The PDK used here is ASAP7 with modified .lib files: the timing, capacitance and power values were changed, while the .lef, .gds and wire RC files are unchanged. All results below are for the modified .lib, and differ from what the original PDK gives.

===== src/rtl/mux_pkg.sv =====
// Shared constants and helpers for the N-channel registered mux family.
// Holds the mode encodings and the modular index increment used for the arbitration pointer.
package mux_pkg;

   localparam logic MODE_SEL = 1'b0;
   localparam logic MODE_RR  = 1'b1;

   function automatic int unsigned wrap_inc(input int unsigned idx, input int unsigned n);
      return (idx + 32'd1 >= n) ? 32'd0 : idx + 32'd1;
   endfunction

endpackage


===== src/rtl/mux_n_rr_arbiter.sv =====
// Combinational round-robin arbiter: grants the first requester found at ptr, ptr+1, ...
// (wrapping mod N) and reports the winner both one-hot and encoded.
module rr_arbiter #(
   parameter int N    = 4,
   parameter int SELW = $clog2(N)
) (
   input  logic [N-1:0]    req,
   input  logic [SELW-1:0] ptr,
   output logic [N-1:0]    grant,
   output logic [SELW-1:0] grant_idx
);

   logic            found_s;
   logic [SELW-1:0] cand_s;

   // Rotating priority search starting at ptr; first hit wins.
   always_comb begin
      grant     = '0;
      grant_idx = '0;
      found_s   = 1'b0;
      cand_s    = '0;
      for (int k = 0; k < N; k++) begin
         cand_s = SELW'((int'(ptr) + k) % N);
         if (!found_s && req[cand_s]) begin
            grant[cand_s] = 1'b1;
            grant_idx     = cand_s;
            found_s       = 1'b1;
         end else begin
            found_s = found_s;
         end
      end
   end

endmodule


===== src/rtl/mux_n_rr.sv =====
// N-channel registered multiplexer with valid/ready on every port, selectable fixed-select or
// round-robin arbitration, and a tag naming the channel that supplied each output beat.
module mux_n_rr
   import mux_pkg::*;
#(
   parameter int WIDTH = 8,
   parameter int N     = 4,
   parameter int SELW  = $clog2(N)
) (
   input  logic               clk,
   input  logic               rst,
   input  logic               mode,
   input  logic [SELW-1:0]    S,
   input  logic [N-1:0]       in_valid,
   input  logic [N*WIDTH-1:0] in_data,
   output logic [N-1:0]       in_ready,
   output logic               out_valid,
   output logic [WIDTH-1:0]   out_data,
   output logic [SELW-1:0]    out_ch,
   input  logic               out_ready
);

   logic [N-1:0]     arb_grant_s;
   logic [SELW-1:0]  arb_idx_s;
   logic [N-1:0]     grant_s;
   logic [SELW-1:0]  grant_idx_s;
   logic             sel_in_range_s;
   logic             load_s;
   logic             xfer_s;

   logic             out_valid_r;
   logic [WIDTH-1:0] out_data_r;
   logic [SELW-1:0]  out_ch_r;
   logic [SELW-1:0]  ptr_r;

   rr_arbiter #(.N(N), .SELW(SELW)) u_arb (
      .req       (in_valid),
      .ptr       (ptr_r),
      .grant     (arb_grant_s),
      .grant_idx (arb_idx_s)
   );

   assign sel_in_range_s = (int'(S) < N);
   // The output slot can take a beat when empty or when its beat drains this same cycle.
   assign load_s   = !out_valid_r || out_ready;
   assign xfer_s   = !rst && load_s && (|grant_s);
   assign in_ready = (rst || !load_s) ? '0 : grant_s;

   // Grant selection: fixed channel S in select mode, rotating priority otherwise.
   always_comb begin
      grant_s     = '0;
      grant_idx_s = '0;
      if (mode == MODE_RR) begin
         grant_s     = arb_grant_s;
         grant_idx_s = arb_idx_s;
      end else if (sel_in_range_s && in_valid[S]) begin
         grant_s[S]  = 1'b1;
         grant_idx_s = S;
      end else begin
         grant_s     = '0;
         grant_idx_s = '0;
      end
   end

   // Output register and arbitration pointer; data and tag hold when the slot empties.
   always_ff @(posedge clk or posedge rst) begin
      if (rst) begin
         out_valid_r <= 1'b0;
         out_data_r  <= '0;
         out_ch_r    <= '0;
         ptr_r       <= '0;
      end else if (xfer_s) begin
         out_valid_r <= 1'b1;
         out_data_r  <= in_data[grant_idx_s*WIDTH +: WIDTH];
         out_ch_r    <= grant_idx_s;
         ptr_r       <= SELW'(wrap_inc(32'(grant_idx_s), N));
      end else if (out_ready) begin
         out_valid_r <= 1'b0;
      end
   end

   assign out_valid = out_valid_r;
   assign out_data  = out_data_r;
   assign out_ch    = out_ch_r;

endmodule


===== config.mk =====
export PLATFORM = asap7
export DESIGN_NAME = mux_n_rr
export DESIGN_NICKNAME = d
export VERILOG_FILES = /design/src/rtl/mux_pkg.sv /design/src/rtl/mux_n_rr_arbiter.sv /design/src/rtl/mux_n_rr.sv
export SDC_FILE = /design/constraint.sdc
export NUM_CORES = 1
export LEC_CHECK = 0
export BC_NLDM_LIB_FILES = /design/modified/asap7sc7p5t_AO_RVT_FF_nldm_211120.lib /design/modified/asap7sc7p5t_INVBUF_RVT_FF_nldm_220122.lib /design/modified/asap7sc7p5t_OA_RVT_FF_nldm_211120.lib /design/modified/asap7sc7p5t_SIMPLE_RVT_FF_nldm_211120.lib /design/modified/asap7sc7p5t_SEQ_RVT_FF_nldm_220123.lib
export BUFFER_PORTS_ARGS = -buffer_cell BUFx3_ASAP7_75t_R
export CAP_MARGIN = 5
export CORE_UTILIZATION = 48
export CORNER = BC
export DETAILED_ROUTE_END_ITERATION = 16
export HOLD_SLACK_MARGIN = 6.0
export PLACE_DENSITY = 0.82
export SLEW_MARGIN = 0
export SYNTH_ARGS = -nofsm -noshare
export SYNTH_HDL_FRONTEND = slang
export SYNTH_SLANG_ARGS = --single-unit

===== constraint.sdc =====
# times in ps, capacitances in fF
create_clock -name clk -period 276 [get_ports clk]
set_clock_uncertainty 15 [all_clocks]
set_input_delay 13.8 -clock clk [delete_from_list [all_inputs] [get_ports clk]]
set_output_delay 13.8 -clock clk [all_outputs]
set_load 5 [all_outputs]

===== asap7_excerpts/config.mk =====
# From asap7/config.mk (excerpt)
# The design's config.mk overrides what is set with ?=.
export DONT_USE_CELLS          = *x1p*_ASAP7* *xp*_ASAP7*
export DONT_USE_CELLS          += SDF* ICG*
export MIN_ROUTING_LAYER       ?= M2
export MIN_CLK_ROUTING_LAYER   ?= M4
export MAX_ROUTING_LAYER       ?= M7

===== asap7_excerpts/tech.lef =====
# From asap7/lef/asap7_tech_1x_201209.lef (excerpt)
LAYER M2
  TYPE ROUTING ;
  DIRECTION HORIZONTAL ;
  WIDTH 0.018 ;
  PITCH 0.045 0.036 ;
END M2
LAYER M3
  TYPE ROUTING ;
  DIRECTION VERTICAL ;
  PITCH 0.036 ;
  WIDTH 0.018 ;
END M3
LAYER M4
  TYPE ROUTING ;
  DIRECTION HORIZONTAL ;
  PITCH 0.048 ;
  WIDTH 0.024 ;
END M4
LAYER M5
  TYPE ROUTING ;
  DIRECTION VERTICAL ;
  PITCH 0.048 ;
  WIDTH 0.024 ;
END M5
LAYER M6
  TYPE ROUTING ;
  DIRECTION HORIZONTAL ;
  PITCH 0.064 ;
  WIDTH 0.032 ;
END M6
LAYER M7
  TYPE ROUTING ;
  DIRECTION VERTICAL ;
  PITCH 0.064 ;
  WIDTH 0.032 ;
  TYPE ROUTING ;
  DIRECTION VERTICAL ;
END M7
# From asap7/lef/asap7sc7p5t_28_R_1x_220121a.lef (excerpt)
SITE asap7sc7p5t
  CLASS CORE ;
  SIZE 0.054 BY 0.270 ;
END asap7sc7p5t

===== asap7_excerpts/setRC.tcl =====
# From asap7/setRC.tcl (excerpt)
# kohm/um and fF/um, for estimates until the routed wires are extracted.
set_layer_rc -layer M2 -resistance 4.62311E-02 -capacitance 1.84542E-01
set_layer_rc -layer M3 -resistance 3.63251E-02 -capacitance 1.53955E-01
set_layer_rc -layer M4 -resistance 2.03083E-02 -capacitance 1.89434E-01
set_layer_rc -layer M5 -resistance 1.93005E-02 -capacitance 1.71593E-01
set_layer_rc -layer M6 -resistance 1.18619E-02 -capacitance 1.76146E-01
set_layer_rc -layer M7 -resistance 1.25311E-02 -capacitance 1.47030E-01
set_wire_rc -signal -resistance 3.23151E-02 -capacitance 1.73323E-01
set_wire_rc -clock -resistance 5.13971E-02 -capacitance 1.44549E-01

===== asap7_excerpts/modified/cells.lib =====
/* modified .lib: these are not the original PDK's values */
/* An excerpt, not the whole library; the values are the modified ones that the flow read. It holds,
   for a selection of cell families, the type with the most total area after synthesis of the first
   run. It also covers part of the worst setup path after synthesis of the first run. Delay tables
   are given for some arcs of that path, cut to the rows and columns near its slews and loads.
   Further tables are examples, with their first few index points only. Units and nominal
   conditions, the same in each file, are given once. Other cells, attributes and tables are
   omitted. */
/* /design/modified/asap7sc7p5t_AO_RVT_FF_nldm_211120.lib (modified) */
library (asap7sc7p5t_AO_RVT_FF_nldm_211120) {
  delay_model : table_lookup;
  capacitive_load_unit (1,ff);
  leakage_power_unit : "1pW";
  time_unit : "1ps";
  voltage_unit : "1V";
  nom_voltage : 0.77;
  lu_table_template (delay_template_7x7_x1) {
    variable_1 : input_net_transition;
    variable_2 : total_output_net_capacitance;
  }
  cell (AO21x1_ASAP7_75t_R) {
    area : 0.08748;
    leakage_power () {
      value : 105.799;
    }
    pin (Y) {
      direction : output;
      function : "(A1 * A2) + (B)";
    }
    pin (A1) {
      direction : input;
      capacitance : 0.589008;
    }
    pin (A2) {
      direction : input;
      capacitance : 0.602464;
    }
    pin (B) {
      direction : input;
      capacitance : 0.60274;
    }
  }
  cell (AOI21x1_ASAP7_75t_R) {
    area : 0.11664;
    pin (Y) {
      direction : output;
      function : "(!A1 * !B) + (!A2 * !B)";
      timing () {
        related_pin : "A2";
        timing_sense : negative_unate;
        timing_type : combinational;
        cell_rise (delay_template_7x7_x1) {
          index_1 ("10, 20, 40");
          index_2 ("1.44, 2.88, 5.76");
          values ( \
            "11.8357, 15.9405, 24.0523", \
            "14.1693, 18.6068, 26.7987", \
            "17.5697, 22.7334, 31.8831" \
          );
        }
      }
    }
    pin (A1) {
      direction : input;
      capacitance : 1.1778;
    }
    pin (A2) {
      direction : input;
      capacitance : 1.03528;
    }
    pin (B) {
      direction : input;
      capacitance : 1.17954;
    }
  }
}
/* /design/modified/asap7sc7p5t_INVBUF_RVT_FF_nldm_220122.lib (modified) */
library (asap7sc7p5t_INVBUF_RVT_FF_nldm_211120) {
  lu_table_template (delay_template_7x7_x1) {
    variable_1 : input_net_transition;
    variable_2 : total_output_net_capacitance;
  }
  cell (BUFx2_ASAP7_75t_R) {
    area : 0.0729;
    leakage_power () {
      value : 120.9;
    }
    pin (Y) {
      direction : output;
      function : "A";
    }
    pin (A) {
      direction : input;
      capacitance : 0.559731;
    }
  }
  cell (BUFx4f_ASAP7_75t_R) {
    area : 0.11664;
    pin (Y) {
      direction : output;
      function : "A";
      timing () {
        related_pin : "A";
        timing_sense : positive_unate;
        timing_type : combinational;
        cell_rise (delay_template_7x7_x1) {
          index_1 ("10, 20");
          index_2 ("5.76, 11.52");
          values ( \
            "15.3624, 19.2712", \
            "17.8742, 21.7658" \
          );
        }
      }
    }
    pin (A) {
      direction : input;
      capacitance : 1.05725;
    }
  }
  cell (INVx1_ASAP7_75t_R) {
    area : 0.04374;
    leakage_power () {
      value : 50.5551;
    }
    pin (Y) {
      direction : output;
      function : "!A";
      timing () {
        related_pin : "A";
        timing_sense : negative_unate;
        timing_type : combinational;
        cell_rise (delay_template_7x7_x1) {
          index_1 ("5, 10, 20");
          index_2 ("0.72, 1.44, 2.88");
          values ( \
            "5.35398, 7.38976, 11.3761", \
            "6.87759, 9.12331, 13.0917", \
            "9.03379, 12.0168, 16.7173" \
          );
        }
      }
    }
    pin (A) {
      direction : input;
      capacitance : 0.74525;
    }
  }
}
/* /design/modified/asap7sc7p5t_OA_RVT_FF_nldm_211120.lib (modified) */
library (asap7sc7p5t_OA_RVT_FF_nldm_211120) {
  lu_table_template (delay_template_7x7_x1) {
    variable_1 : input_net_transition;
    variable_2 : total_output_net_capacitance;
  }
  power_lut_template (power_template_7x7_x1) {
    variable_1 : input_transition_time;
    variable_2 : total_output_net_capacitance;
  }
  cell (OA31x2_ASAP7_75t_R) {
    area : 0.2187;
    leakage_power () {
      value : 324.894;
    }
    pin (Y) {
      direction : output;
      function : "(A1 * B1) + (A2 * B1) + (A3 * B1)";
      timing () {
        related_pin : "A2";
        timing_sense : positive_unate;
        timing_type : combinational;
        cell_rise (delay_template_7x7_x1) {
          index_1 ("20, 40");
          index_2 ("1.44, 2.88");
          values ( \
            "39.8444, 44.394", \
            "48.1483, 52.7812" \
          );
        }
      }
      internal_power () {
        related_pin : "B1";
        when : "(!A1 * !A2 * A3)";
        rise_power (power_template_7x7_x1) {
          index_1 ("5, 10, 20");
          index_2 ("1.44, 2.88, 5.76");
          values ( \
            "0.128904, 0.13296, 0.138927", \
            "0.126785, 0.130773, 0.136752", \
            "0.12499, 0.127824, 0.13447" \
          );
        }
      }
    }
    pin (A1) {
      direction : input;
      capacitance : 0.869405;
    }
    pin (A2) {
      direction : input;
      capacitance : 0.873238;
    }
    pin (A3) {
      direction : input;
      capacitance : 1.03123;
    }
    pin (B1) {
      direction : input;
      capacitance : 0.494986;
    }
  }
}
/* /design/modified/asap7sc7p5t_SIMPLE_RVT_FF_nldm_211120.lib (modified) */
library (asap7sc7p5t_SIMPLE_RVT_FF_nldm_250407) {
  lu_table_template (delay_template_7x7) {
    variable_1 : input_net_transition;
    variable_2 : total_output_net_capacitance;
  }
  power_lut_template (power_template_7x7) {
    variable_1 : input_transition_time;
    variable_2 : total_output_net_capacitance;
  }
  cell (AND2x2_ASAP7_75t_R) {
    area : 0.08748;
    cell_leakage_power : 189.176;
    leakage_power () {
      value : 189.176;
    }
    pin (Y) {
      direction : output;
      function : "(A * B)";
      timing () {
        related_pin : "A";
        timing_sense : positive_unate;
        timing_type : combinational;
        cell_rise (delay_template_7x7) {
          index_1 ("5, 10");
          index_2 ("1.44, 2.88, 5.76");
          values ( \
            "13.7802, 16.1398, 20.2101", \
            "14.7, 17.0573, 21.1223" \
          );
        }
      }
      internal_power () {
        related_pin : "B";
        rise_power (power_template_7x7) {
          index_1 ("5, 10, 20");
          index_2 ("1.44, 2.88, 5.76");
          values ( \
            "0.479303, 0.495309, 0.510715", \
            "0.472056, 0.486046, 0.503011", \
            "0.462935, 0.471589, 0.48976" \
          );
        }
      }
    }
    pin (A) {
      direction : input;
      capacitance : 0.441111;
    }
    pin (B) {
      direction : input;
      capacitance : 0.450069;
    }
  }
  cell (NAND2x1_ASAP7_75t_R) {
    area : 0.08748;
    cell_leakage_power : 91.2785;
    leakage_power () {
      value : 91.2785;
    }
    pin (Y) {
      direction : output;
      function : "(!A) + (!B)";
      timing () {
        related_pin : "A";
        timing_sense : negative_unate;
        timing_type : combinational;
        cell_fall (delay_template_7x7) {
          index_1 ("10, 20");
          index_2 ("0.72, 1.44, 2.88");
          values ( \
            "8.1584, 10.24, 13.9575", \
            "9.53918, 11.9403, 16.1835" \
          );
        }
      }
    }
    pin (A) {
      direction : input;
      capacitance : 0.798445;
    }
    pin (B) {
      direction : input;
      capacitance : 0.799607;
    }
  }
  cell (NOR2x1_ASAP7_75t_R) {
    area : 0.08748;
    cell_leakage_power : 65.1395;
    leakage_power () {
      value : 65.1395;
    }
    pin (Y) {
      direction : output;
      function : "(!A * !B)";
      timing () {
        related_pin : "A";
        timing_sense : negative_unate;
        timing_type : combinational;
        cell_rise (delay_template_7x7) {
          index_1 ("5, 10");
          index_2 ("0.72, 1.44, 2.88");
          values ( \
            "7.61952, 9.74092, 13.8901", \
            "8.98815, 11.1773, 15.3472" \
          );
        }
      }
    }
    pin (A) {
      direction : input;
      capacitance : 1.15481;
    }
    pin (B) {
      direction : input;
      capacitance : 1.17044;
    }
  }
  cell (OR3x1_ASAP7_75t_R) {
    area : 0.08748;
    pin (Y) {
      direction : output;
      function : "(A) + (B) + (C)";
      timing () {
        related_pin : "C";
        timing_sense : positive_unate;
        timing_type : combinational;
        cell_fall (delay_template_7x7) {
          index_1 ("5, 10, 20");
          index_2 ("0.72, 1.44, 2.88, 5.76");
          values ( \
            "22.5128, 25.4393, 30.2949, 38.7094", \
            "23.521, 26.4464, 31.3008, 39.7214", \
            "25.4621, 28.374, 33.2307, 41.6586" \
          );
        }
      }
    }
    pin (A) {
      direction : input;
      capacitance : 0.692917;
    }
    pin (B) {
      direction : input;
      capacitance : 0.649978;
    }
    pin (C) {
      direction : input;
      capacitance : 0.685044;
    }
  }
  cell (OR5x1_ASAP7_75t_R) {
    area : 0.11664;
    cell_leakage_power : 136.734;
    leakage_power () {
      value : 136.734;
    }
    pin (Y) {
      direction : output;
      function : "(A) + (B) + (C) + (D) + (E)";
    }
    pin (A) {
      direction : input;
      capacitance : 0.60138;
    }
    pin (B) {
      direction : input;
      capacitance : 0.553827;
    }
    pin (C) {
      direction : input;
      capacitance : 0.551702;
    }
    pin (D) {
      direction : input;
      capacitance : 0.552133;
    }
    pin (E) {
      direction : input;
      capacitance : 0.595348;
    }
  }
  cell (TIEHIx1_ASAP7_75t_R) {
    area : 0.04374;
    cell_leakage_power : 1.1416;
    leakage_power () {
      value : 1.1416;
    }
    pin (H) {
      direction : output;
      function : "1";
    }
  }
}
/* /design/modified/asap7sc7p5t_SEQ_RVT_FF_nldm_220123.lib (modified) */
library (asap7sc7p5t_SEQ_RVT_FF_nldm_220123) {
  lu_table_template (delay_template_7x7) {
    variable_1 : input_net_transition;
    variable_2 : total_output_net_capacitance;
  }
  power_lut_template (passive_power_template_7x1) {
    variable_1 : input_transition_time;
  }
  cell (DFFASRHQNx1_ASAP7_75t_R) {
    area : 0.37908;
    leakage_power () {
      value : 261.219;
    }
    pin (QN) {
      direction : output;
      function : "IQN";
      timing () {
        related_pin : "CLK";
        timing_sense : non_unate;
        timing_type : rising_edge;
        cell_rise (delay_template_7x7) {
          index_1 ("5, 10");
          index_2 ("0.72, 1.44");
          values ( \
            "33.6189, 36.833", \
            "34.9977, 38.2209" \
          );
        }
      }
    }
    pin (CLK) {
      direction : input;
      capacitance : 0.452837;
      internal_power () {
        when : "(!D * !RESETN * !SETN * !QN)";
        rise_power (passive_power_template_7x1) {
          index_1 ("5, 10");
          values ( \
            "0.190665, 0.187906" \
          );
        }
      }
    }
    pin (D) {
      direction : input;
      capacitance : 0.561086;
    }
    pin (RESETN) {
      direction : input;
      capacitance : 0.722618;
    }
    pin (SETN) {
      direction : input;
      capacitance : 1.04801;
    }
    ff (IQN,IQNN) {
      clear : "!SETN";
      clocked_on : "CLK";
      next_state : "!D";
      preset : "!RESETN";
    }
  }
}

(results with the modified .lib)
Use of the excerpt's cells after synthesis of the first run
{ "synth_cell_usage": {"columns": ["cell", "count", "area_um2"], "rows": [
  ["DFFASRHQNx1", 13, 4.928],
  ["AND2x2", 29, 2.537],
  ["OA31x2", 11, 2.406],
  ["AO21x1", 15, 1.312],
  ["NOR2x1", 13, 1.137],
  ["OR5x1", 9, 1.050],
  ["BUFx2", 10, 0.729],
  ["INVx1", 16, 0.700],
  ["NAND2x1", 6, 0.525],
  ["OR3x1", 6, 0.525],
  ["AOI21x1", 3, 0.350],
  ["BUFx4f", 2, 0.233],
  ["TIEHIx1", 1, 0.044],
  ["types not in the excerpt (15)", 70, 7.450],
  ["total", 204, 23.926]
]} }

Slew, load and delay along the worst setup path after synthesis of the first run
OpenSTA, ideal clock, no wires.
{ "synth_path_start": {"path_type": "reg-to-reg", "launch_clock_arrival_ps": 0.0} }
{ "synth_path_arcs": {"columns": ["cell", "arc", "edge_in_out", "in_slew_ps", "load_fF", "arc_delay_ps"], "rows": [
  ["DFFASRHQNx1", "CLK to QN", "rise to rise", 0.0, 1.06, 33.7],
  ["BUFx4f", "A to Y", "rise to rise", 14.4, 7.18, 17.4],
  ["NAND2x1", "A to Y", "rise to fall", 13.3, 1.29, 10.3],
  ["OR3x1", "C to Y", "fall to fall", 12.2, 1.64, 27.5],
  ["AOI21x1", "A2 to Y", "fall to rise", 14.9, 4.92, 23.0],
  ["OA31x2", "A2 to Y", "rise to rise", 37.7, 2.49, 50.6],
  ["OA31x2", "A3 to Y", "rise to rise", 21.9, 3.23, 43.9],
  ["BUFx2", "A to Y", "rise to rise", 25.5, 6.27, 24.0],
  ["AO21x2", "A2 to Y", "rise to rise", 20.7, 0.56, 19.7]
]} }
{ "synth_capture": {"arrival_ps": 250.1, "t_required_ps": 247.6, "path_slack_ps": -2.5} }

(results with the modified .lib)
==> insert_results.sql, run 1 <==
INSERT INTO impl_metrics (metric_group, metric, value, unit) VALUES
('worst_setup_path', 'worstReg2RegEnd', 'out_data[1]', ''),
('final_layout', 'multi_input_logic_area', '16.7', 'sq um'),
('pwr', 'p_sw', '0.274', 'mW'),
('drt', 'm2Wirelength', '204', 'um'),
('run_status', 'status', 'finished with violations', ''),
('run_status', 'violated_checks', 'setup timing', ''),
('sta', 'layout_setup_ws', '-11.9', 'ps'),
('worst_setup_path', 'worst_path_largest_cell_delay', '46', 'ps'),
('synth', 'postSynth.asyncResetShare', '100', '%'),
('floorplan', 'chipHeight', '9.06', 'um'),
('final_layout', 'layout.nets', '334', ''),
('pwr', 'leakage', '33.6', 'nW'),
('pwr', 'cell_internal_pwr', '0.248', 'mW'),
('sta', 'max_slew_margin', '76.1', '%'),
('worst_setup_path', 'critical_path_peak_fanout', '10', ''),
('pwr', 'clockPowerShare', '6.2', '%'),
('drt', 'drtIter0Drc', '52', ''),
('sta', 'fmaxAchievable', '3.47', 'GHz'),
('worst_setup_path', 'critPathArrivalTime', '289', 'ps'),
('synth', 'seq_area_frac_synth', '20.6', '%'),
('worst_setup_path', 'required_arrival_time_at_the_worst_endpoint', '277', 'ps'),
('synth', 'synth_cell_types', '28', ''),
('global_routing', 'grt_start_max_net_pins', '29', ''),
('clock_tree', 'worstSkewPairLatency', '29', 'ps'),
('drt', 'dr_wl_m3', '266', 'um'),
('floorplan', 'placement_rows', '25', ''),
('sta', 'grt_setup_unrepaired', 'true', ''),
('global_routing', 'grt_pass1_vias', '2058', ''),
('worst_setup_path', 'rrSetupSlack', '-12', 'ps'),
('synth', 'synth_cells', '204', ''),
('sta', 'layout_min_cycle_time', '288', 'ps'),
('floorplan', 'design.core.area', '47.4', 'sq um'),
('placement', 'port_buffers', '56', ''),
('synth', 'yosysWarningCount', '1', ''),
('pwr', 'power_per_cell_area', '15900', 'nW/um^2'),
('final_layout', 'insertedDiodeCount', '0', ''),
('placement', 'detailedPlacementHpwl', '449', 'um'),
('sta', 'finalSetupViolCount', '13', ''),
('drt', 'postRouteAntennaNets', '0', ''),
('worst_hold_path', 'hp-class', 'in -> async', ''),
('worst_setup_path', 'critical_path.most_common_cell', 'BUFx6f_ASAP7_75t_R', ''),
('final_layout', 'growth_of_design_area_from_synthesis_to_finish', '36.9', '%'),
('drt', 'via_count', '2242', ''),
('drt', 'm4RoutedLength', '63', 'um'),
('clock_tree', 'clk_pin_slew_worst_paths', '16', 'ps'),
('pwr', 'vdd_ir_drop_max', '3.16', 'mV'),
('global_routing', 'm3_usage', '16.6', '%'),
('drt', 'finalWirelength', '559', 'um'),
('worst_setup_path', 'worst-r2r-cell-count', '9', ''),
('synth', 'synth_top_area_share', '20.6', '%'),
('sta', 'final_max_slew_violation_count', '0', ''),
('floorplan', 'design.portCount', '57', ''),
('global_routing', 'grt_remaining_overflow', '0', ''),
('worst_setup_path', 'cpMaxStageDelayCell', 'DFFASRHQNx1_ASAP7_75t_R', ''),
('synth', 'synth_area_leader_cell', 'DFFASRHQNx1_ASAP7_75t_R', ''),
('pwr', 'sw_frac_of_total', '52.4', '%'),
('sta', 'worstMarginPinSlew', '76.3', 'ps'),
('synth', 'ys_dominant_reg_cell', 'DFFASRHQNx1_ASAP7_75t_R', ''),
('sta', 'finalHoldViolations', '0', ''),
('clock_tree', 'root_buffer', 'BUFx2_ASAP7_75t_R', ''),
('drt', 'wl_per_cell', '1.64', 'um'),
('clock_tree', 'numCtsBuffers', '3', ''),
('job', 'maxCapViolCount', '0', ''),
('placement', 'routabilityCongestion', '0.496', ''),
('worst_setup_path', 'critical_path.cell_chain', 'BUFx6f > BUFx6f > OA211x2 > OA31x2 > AO21x1 > OA31x2 > BUFx6f > NOR2x1 > AO21x2', ''),
('final_layout', 'nFillCells', '293', ''),
('global_routing', 'grt_pass1_wl', '892', 'um'),
('floorplan', 'die_width', '9.06', 'um'),
('sta', 'worst_hold_slack', '10.1', 'ps'),
('synth', 'yosys.cell_count.top_type', 'AND2x2_ASAP7_75t_R', ''),
('clock_tree', 'h_tree_depth', '1', '');
## through the flow
step                      std cells  TNS (ps)  utilization (%)  total power, mW  area (sq um)
after detailed placement        325      -130             65.6            0.463          31.1
after floorplan                 216         0                -            0.376          24.5
after global placement          325     -71.4             65.6            0.459          31.1
after global routing            341      -235             69.1            0.544          32.8
after CTS                       340      -113             68.6            0.518          32.5
final                           341      -127             69.1            0.522          32.8
## final cells by class
type | instances | area share, %
sequential | 13 | 15.0
clock buffer | 4 | 0.890
tap | 50 | 4.45
tie | 13 | 1.74
multi-input combinational | 156 | 51.0
timing repair buffer | 86 | 24.2
inverter | 19 | 2.71
## how the worst max path moves through the flow
stage          startpoint     endpoint  slack [ps]  depth (start not counted)
2_1_floorplan    ptr_r[1]    out_ch[1]           2                          9
3_3_place_gp     ptr_r[1]  out_data[3]          -8                          8
3_5_place_dp     ptr_r[1]  out_data[1]         -13                          8
4_1_cts          ptr_r[1]  in_ready[3]         -11                          8
5_1_grt          ptr_r[0]  out_data[1]         -20                          8
6_report         ptr_r[1]  out_data[1]         -12                          9
## worst max-delay path: cells and delay by family (launching register included)
kind / cells / cell delay (ps)
AOI/OAI and AO/OA: 5 / 151
DFF: 1 / 46
and+or+nand+nor: 1 / 9
buffers and inverters: 3 / 50
## cell usage in the layout, fill, tap and decap left out, drive strengths merged
cell type / Yosys / routed
AO22: 1 / 1
OA21: 2 / 2
OR2: 2 / 2
NAND2: 8 / 8
AND3: 12 / 12
NOR2: 13 / 13
AND4: 8 / 8
TIEHI: 1 / 13
AND2: 29 / 29
OR4: 2 / 2
BUF: 15 / 90
INV: 19 / 19
OR5: 9 / 9
AOI21: 3 / 3
OA31: 11 / 11
OR3: 6 / 6
OA211: 11 / 11
AO21: 24 / 24
OAI21: 6 / 6
AO32: 1 / 1
AND5: 8 / 8
DFFASRHQN: 13 / 13
## power by group through the flow
stage               Clock, mW  Sequential, mW  Combinational (mW)
floorplan                   0          0.0919               0.284
global placement            0           0.102               0.356
detailed placement          0           0.103               0.360
CTS                    0.0338          0.0985               0.386
global route           0.0356           0.100               0.408
finish                 0.0325          0.0984               0.391
## sequential cells by signal, summed over array words and instances (netlist names)
signal and count:
out_data 8, ptr_r 2, out_ch 2, out_valid 1
## routing by layer
| metal | share of wire [%] | up-vias |
|---|---|---|
| M7 | 0 | - |
| M6 | 0 | 0 |
| M5 | 4.3 | 0 |
| M4 | 11 | 28 |
| M3 | 48 | 124 |
| M2 | 36 | 1180 |
| M1 | - | 910 |
## kinds of logic (layout without fill, tap and decap cells)
group,after synthesis,after routing,share of synthesized area (%)
flops,13,13,20.6
buf+inv,34,109,9.57
compound gates,59,59,31.0
other cells,1,13,0.183
simple gates,97,97,38.6
## what timing repair did
item,in CTS,in global routing
hold endpoints to repair,14,0
setup buffers,6,1
gates cloned,1,0
resized for setup,3,3
pin swaps,5,5
setup endpoints to repair,15,16
hold buffers,4,0
Note: power is estimated with default switching activity, not from simulation.
==> run 2: changes to the inputs <==
--- a/config.mk
+++ b/config.mk
@@ -7,7 +7,8 @@
 export LEC_CHECK = 0
 export BC_NLDM_LIB_FILES = /design/modified/asap7sc7p5t_AO_RVT_FF_nldm_211120.lib /design/modified/asap7sc7p5t_INVBUF_RVT_FF_nldm_220122.lib /design/modified/asap7sc7p5t_OA_RVT_FF_nldm_211120.lib /design/modified/asap7sc7p5t_SIMPLE_RVT_FF_nldm_211120.lib /design/modified/asap7sc7p5t_SEQ_RVT_FF_nldm_220123.lib
 export BUFFER_PORTS_ARGS = -buffer_cell BUFx3_ASAP7_75t_R
-export CAP_MARGIN = 5
+export CAP_MARGIN = 20
+export CORE_ASPECT_RATIO = 0.8
 export CORE_UTILIZATION = 48
 export CORNER = BC
 export DETAILED_ROUTE_END_ITERATION = 16
(results with the modified .lib)
==> insert_results.sql, run 2 (synthesis gave the netlist of run 1 again) <==
INSERT INTO impl_metrics (metric_group, metric, value, unit) VALUES
('worst_setup_path', 'required_arrival_time_at_the_worst_endpoint', '286', 'ps'),
('run_status', 'status', 'finished with violations', ''),
('placement', 'area_post_placement', '30.9', 'sq um'),
('floorplan', 'die_width', '9.89', 'um'),
('pwr', 'vdd_ir_drop_max', '4.99', 'mV'),
('floorplan', 'die-area', '82.3', 'sq um'),
('sta', 'worstMarginPinSlew', '72.2', 'ps'),
('worst_setup_path', 'worst-r2r-cell-count', '9', ''),
('clock_tree', 'cts_max_path_buffers', '2', ''),
('worst_setup_path', 'worst_setup_path_start_kind', 'register', ''),
('sta', 'finalSetupViolCount', '13', ''),
('global_routing', 'grt_remaining_overflow', '0', ''),
('worst_setup_path', 'crit_path_end_kind', 'register', ''),
('global_routing', 'grt_pass1_vias', '2058', ''),
('final_layout', 'most_common_library_cell_in_the_layout_ignoring_fill_and_taps', 'BUFx3_ASAP7_75t_R', ''),
('sta', 'final_max_slew_violation_count', '0', ''),
('sta', 'layout_min_cycle_time', '285', 'ps'),
('final_layout', 'layout.nets', '331', ''),
('sta', 'fmaxAchievable', '3.51', 'GHz'),
('floorplan', 'start_util', '49.2', '%'),
('sta', 'max_slew_margin', '77.4', '%'),
('floorplan', 'design.core.area', '48.6', 'sq um'),
('clock_tree', 'h_tree_depth', '1', ''),
('final_layout', 'finalCoreUtilization', '66.4', '%'),
('sta', 'finalHoldViolations', '0', ''),
('floorplan', 'chipHeight', '8.31', 'um'),
('clock_tree', 'clock_tree_from_tritoncts', 'done', ''),
('global_routing', 'grt_start_max_net_pins', '29', ''),
('final_layout', 'largest_register_ff_count', '8', ''),
('clock_tree', 'cts_sinks', '13', ''),
('drt', 'drc', '0', ''),
('worst_setup_path', 'rrSetupSlack', '-9', 'ps'),
('drt', 'finalWirelength', '569', 'um'),
('drt', 'drtIter0Drc', '75', ''),
('sta', 'layout_setup_ws', '-8.58', 'ps'),
('pwr', 'power_per_cell_area', '15900', 'nW/um^2'),
('sta', 'grt_setup_unrepaired', 'true', ''),
('final_layout', 'layout.cells.non_filler', '334', ''),
('placement', 'routabilityCongestion', '0.521', ''),
('placement', 'port_buffers', '56', ''),
('clock_tree', 'root_buffer', 'BUFx2_ASAP7_75t_R', ''),
('final_layout', 'regArea', '4.93', 'sq um'),
('floorplan', 'placement_rows', '23', ''),
('final_layout', 'growth_of_design_area_from_synthesis_to_finish', '34.9', '%'),
('drt', 'wl_per_cell', '1.70', 'um'),
('final_layout', 'finalInstanceArea', '32.3', 'sq um'),
('clock_tree', 'clk_pin_slew_worst_paths', '16', 'ps'),
('drt', 'via_count', '2225', ''),
('run_status', 'violated_checks', 'setup timing', ''),
('drt', 'routed_via_density', '6.66', ''),
('global_routing', 'grt_pass1_wl', '898', 'um'),
('global_routing', 'globalRouteTotalUtil', '8.34', '%'),
('drt', 'drtPass1Iterations', '2', ''),
('sta', 'totalNegativeSetupSlack', '-82.2', 'ps'),
('final_layout', 'multi_input_logic_area', '16.7', 'sq um'),
('worst_setup_path', 'regToRegStartpoint', 'ptr_r[0]', ''),
('worst_setup_path', 'worstSetupEndpoint', 'out_data[3]', ''),
('placement', 'detailedPlacementHpwl', '437', 'um'),
('clock_tree', 'numCtsBuffers', '3', ''),
('placement', 'detailedPlace.worstSlack', '-5.82', 'ps'),
('pwr', 'leakage', '33.1', 'nW'),
('clock_tree', 'worstSkewPairLatency', '29', 'ps'),
('placement', 'dp.cells', '320', ''),
('worst_setup_path', 'critical_path_peak_fanout', '10', ''),
('worst_setup_path', 'cp-startpoint', 'ptr_r[0]', ''),
('worst_setup_path', 'path_class', 'reg -> reg', ''),
('worst_setup_path', 'critPathArrivalTime', '295', 'ps'),
('floorplan', 'design.portCount', '57', ''),
('final_layout', 'most-common-layout-cells', '72 x BUFx3_ASAP7_75t_R, 29 x AND2x2_ASAP7_75t_R, 16 x INVx1_ASAP7_75t_R', ''),
('drt', 'postRouteAntennaNets', '0', ''),
('job', 'maxCapViolCount', '0', ''),
('worst_hold_path', 'hp-class', 'in -> async', ''),
('worst_setup_path', 'worstReg2RegEnd', 'out_data[3]', ''),
('final_layout', 'layout-drive-gt1-share', '54.9', '%'),
('final_layout', 'nFillCells', '290', ''),
('final_layout', 'insertedDiodeCount', '0', ''),
('sta', 'final.period_utilization', '103', '%');
==> run 2: critical path, stage by stage (launching register included) <==
cell and delay (ps):
DFFASRHQNx1_ASAP7_75t_R 47, BUFx3_ASAP7_75t_R 17, NAND2x1_ASAP7_75t_R 10, OR3x1_ASAP7_75t_R 29, AOI21x1_ASAP7_75t_R 18, OA31x2_ASAP7_75t_R 43
OA31x2_ASAP7_75t_R 48, BUFx6f_ASAP7_75t_R 20, NOR2x1_ASAP7_75t_R 10, AO21x2_ASAP7_75t_R 21
==> run 2: per-layer routing <==
layer	global-route usage, %	up-vias	wire [um]
M1	-	904	-
M2	19.1	1143	210
M3	15.6	147	257
M4	3.40	31	75
M5	2.65	0	25
M6	0	0	0
M7	0	-	0
==> run 2: report_power, final <==
| group | switching (mW) | internal, mW |
|---|---|---|
| Clock | 0.0214 | 0.0112 |
| Sequential | 0.0278 | 0.0690 |
| Combinational | 0.223 | 0.160 |
| Total | 0.272 | 0.240 |
==> run 2: stage by stage <==
step	power (mW)	hold WS, ps
2_1_floorplan	0.376	2.22
3_3_place_gp	0.456	18.1
3_5_place_dp	0.460	18.5
4_1_cts	0.501	9.68
5_1_grt	0.533	11.8
6_report	0.512	9.69
==> run 2: worst min path at each step <==
stage	startpoint	to	slack, ps	depth (start not counted)
after CTS	rst	out_valid	10	4
after floorplan	rst	out_ch[0]	2	1
after detailed placement	rst	out_valid	19	2
after global routing	rst	out_ch[0]	12	4
after global placement	rst	out_valid	18	2
final	rst	out_valid	10	4
==> run 2: what timing repair did <==
| item | CTS | global route |
|---|---|---|
| setup endpoints to repair | 12 | 15 |
| gates cloned | 1 | 0 |
| gates resized for setup | 3 | 3 |
| setup buffers | 1 | 4 |
| pin swaps | 5 | 2 |
| hold endpoints to repair | 14 | 0 |
| hold buffers | 4 | 0 |
==> run 2: final cells by class <==
| class | instances | share of cell area (%) |
|---|---|---|
| Multi-Input combinational cell | 156 | 51.7 |
| Timing Repair Buffer | 83 | 23.4 |
| Sequential cell | 13 | 15.3 |
| Tap cell | 46 | 4.16 |
| Inverter | 19 | 2.80 |
| Tie cell | 13 | 1.76 |
| Clock buffer | 4 | 0.904 |
==> run 3: changes to the inputs <==
--- a/config.mk
+++ b/config.mk
@@ -14,6 +14,7 @@
 export DETAILED_ROUTE_END_ITERATION = 16
 export HOLD_SLACK_MARGIN = 6.0
 export PLACE_DENSITY = 0.82
+export RECOVER_POWER = 100
 export SLEW_MARGIN = 0
 export SYNTH_ARGS = -nofsm -noshare
 export SYNTH_HDL_FRONTEND = slang
(results with the modified .lib)
==> insert_results.sql, run 3 (synthesis gave the netlist of run 1 again) <==
INSERT INTO impl_metrics (metric_group, metric, value, unit) VALUES
('drt', 'via_count', '2231', ''),
('final_layout', 'largest_register_ff_count', '8', ''),
('sta', 'finalSetupViolCount', '13', ''),
('placement', 'port_buffers', '56', ''),
('final_layout', 'most_common_library_cell_in_the_layout_ignoring_fill_and_taps', 'BUFx3_ASAP7_75t_R', ''),
('sta', 'finalHoldViolations', '0', ''),
('drt', 'drtIter0Drc', '76', ''),
('clock_tree', 'h_tree_depth', '1', ''),
('floorplan', 'die-area', '82.3', 'sq um'),
('sta', 'grt_setup_unrepaired', 'true', ''),
('final_layout', 'finalCoreUtilization', '66.0', '%'),
('pwr', 'leakage', '32.7', 'nW'),
('drt', 'drtPass1Iterations', '2', ''),
('global_routing', 'grt_pass1_wl', '898', 'um'),
('clock_tree', 'cts_max_path_buffers', '2', ''),
('worst_hold_path', 'hp-class', 'in -> async', ''),
('worst_setup_path', 'critical_path_peak_fanout', '10', ''),
('worst_setup_path', 'required_arrival_time_at_the_worst_endpoint', '286', 'ps'),
('global_routing', 'grt_start_max_net_pins', '29', ''),
('drt', 'postRouteAntennaNets', '0', ''),
('run_status', 'status', 'finished with violations', ''),
('drt', 'drc', '0', ''),
('clock_tree', 'root_buffer', 'BUFx2_ASAP7_75t_R', ''),
('clock_tree', 'worstSkewPairLatency', '29', 'ps'),
('job', 'maxCapViolCount', '0', ''),
('pwr', 'power_per_cell_area', '15700', 'nW/um^2'),
('floorplan', 'placement_rows', '23', ''),
('placement', 'routabilityCongestion', '0.521', ''),
('worst_setup_path', 'worst-path-buf-inv', '2', ''),
('sta', 'layout_setup_ws', '-8.58', 'ps'),
('worst_setup_path', 'critPathArrivalTime', '295', 'ps'),
('worst_setup_path', 'crit_path_end_kind', 'register', ''),
('final_layout', 'growth_of_design_area_from_synthesis_to_finish', '34.1', '%'),
('floorplan', 'start_util', '49.2', '%'),
('clock_tree', 'numCtsBuffers', '3', ''),
('drt', 'routed_via_density', '6.68', ''),
('final_layout', 'nFillCells', '301', ''),
('worst_setup_path', 'critical_path.most_common_cell', 'OA31x2_ASAP7_75t_R', ''),
('clock_tree', 'clk_pin_slew_worst_paths', '16', 'ps'),
('floorplan', 'design.core.area', '48.6', 'sq um'),
('worst_setup_path', 'worst_setup_path_start_kind', 'register', ''),
('sta', 'final_max_slew_violation_count', '0', ''),
('pwr', 'vdd_ir_drop_max', '4.81', 'mV'),
('floorplan', 'design.portCount', '57', ''),
('placement', 'detailedPlacementHpwl', '437', 'um'),
('worst_setup_path', 'cpMaxStageDelayCell', 'OA31x2_ASAP7_75t_R', ''),
('final_layout', 'layout.nets', '331', ''),
('placement', 'dp.cells', '320', ''),
('global_routing', 'grt_remaining_overflow', '0', ''),
('worst_setup_path', 'worst_path_largest_cell_delay', '48', 'ps'),
('final_layout', 'insertedDiodeCount', '0', ''),
('floorplan', 'die_width', '9.89', 'um'),
('clock_tree', 'cts_sinks', '13', ''),
('sta', 'fmaxAchievable', '3.51', 'GHz'),
('floorplan', 'chipHeight', '8.31', 'um'),
('worst_setup_path', 'path_class', 'reg -> reg', ''),
('run_status', 'violated_checks', 'setup timing', ''),
('sta', 'final.period_utilization', '103', '%'),
('drt', 'finalWirelength', '570', 'um'),
('global_routing', 'grt_pass1_vias', '2058', ''),
('clock_tree', 'clock_tree_from_tritoncts', 'done', ''),
('final_layout', 'most-common-layout-cells', '60 x BUFx3_ASAP7_75t_R, 29 x AND2x2_ASAP7_75t_R, 21 x BUFx2_ASAP7_75t_R', ''),
('worst_setup_path', 'critical_path.cell_chain', 'BUFx3 > NAND2x1 > OR3x1 > AOI21x1 > OA31x2 > OA31x2 > BUFx6f > NOR2x1 > AO21x2', ''),
('sta', 'layout_min_cycle_time', '285', 'ps'),
('drt', 'wl_per_cell', '1.71', 'um'),
('sta', 'max_slew_margin', '77.4', '%'),
('worst_setup_path', 'timing.critical_path.max_delay_family', 'compound AO/OA/AOI/OAI gates', ''),
('global_routing', 'globalRouteTotalUtil', '8.34', '%'),
('final_layout', 'layout-drive-gt1-share', '54.9', '%'),
('final_layout', 'layout.cells.non_filler', '334', ''),
('sta', 'worstMarginPinSlew', '72.3', 'ps'),
('pwr', 'finalPower', '0.504', 'mW');
run 3: worst paths after layout:
| check | slack [ps] | cells after the start | startpoint | endpoint |
|---|---|---|---|---|
| min in group clk | 17 | 5 | out_ready | out_valid |
| max in group asynchronous | 221 | 4 | rst | out_data[0] |
| max reg2reg | -9 | 9 | ptr_r[0] | out_data[3] |
| max | -9 | 9 | ptr_r[0] | out_data[3] |
| min reg2reg | 40 | 2 | out_data[2] | out_data[2] |
| min | 11 | 4 | rst | out_valid |
run 3: final cells by class:
type                            instances  area, sq um  area share, %
Clock buffer                            4        0.292          0.909
Inverter                               19        0.904           2.82
Multi-Input combinational cell        156         16.7           52.0
Sequential cell                        13         4.93           15.4
Tap cell                               46         1.34           4.18
Tie cell                               13        0.569           1.77
Timing Repair Buffer                   83         7.36           22.9
run 3: stage by stage:
| step | worst slack (ps) | hold WS (ps) | setup TNS [ps] | cell area [sq um] |
|---|---|---|---|---|
| after CTS | -6.66 | 9.68 | -69.3 | 31.8 |
| after global routing | -16.4 | 13.2 | -194 | 32.1 |
| after floorplan | 1.72 | 2.22 | 0 | 24.5 |
| final | -8.58 | 11.0 | -82.2 | 32.1 |
| after global placement | -2.61 | 18.1 | -10.9 | 30.9 |
| after detailed placement | -5.82 | 18.5 | -44.0 | 30.9 |
run 3: tightest hold or removal path, stage by stage:
cell and delay [ps]:
BUFx2_ASAP7_75t_R 10, BUFx2_ASAP7_75t_R 13, BUFx2_ASAP7_75t_R 12, INVx1_ASAP7_75t_R 30
run 3: routing by layer:
metal	wire length (um)	share of wire (%)	GRT usage [%]	vias up
M7	0	0	0	-
M6	0	0	0	0
M5	24	4.2	2.65	0
M4	70	12	3.40	31
M3	258	45	15.6	151
M2	217	38	19.1	1145
M1	-	-	-	904
run 3: repair_timing:
item / in CTS / in global routing
cloned: 1 / 0
hold buffers: 4 / 0
gates resized for setup: 3 / 3
setup buffers: 1 / 4
endpoints found under the hold margin: 14 / 0
pin swaps: 5 / 2
endpoints found under the setup margin: 12 / 15
run 3: report_power, final:
part           total [mW]  leakage [nW]  switching [mW]  internal [mW]
combinational       0.375          30.4           0.222          0.153
sequential         0.0967          2.07          0.0277         0.0690
clock              0.0326         0.242          0.0214         0.0112
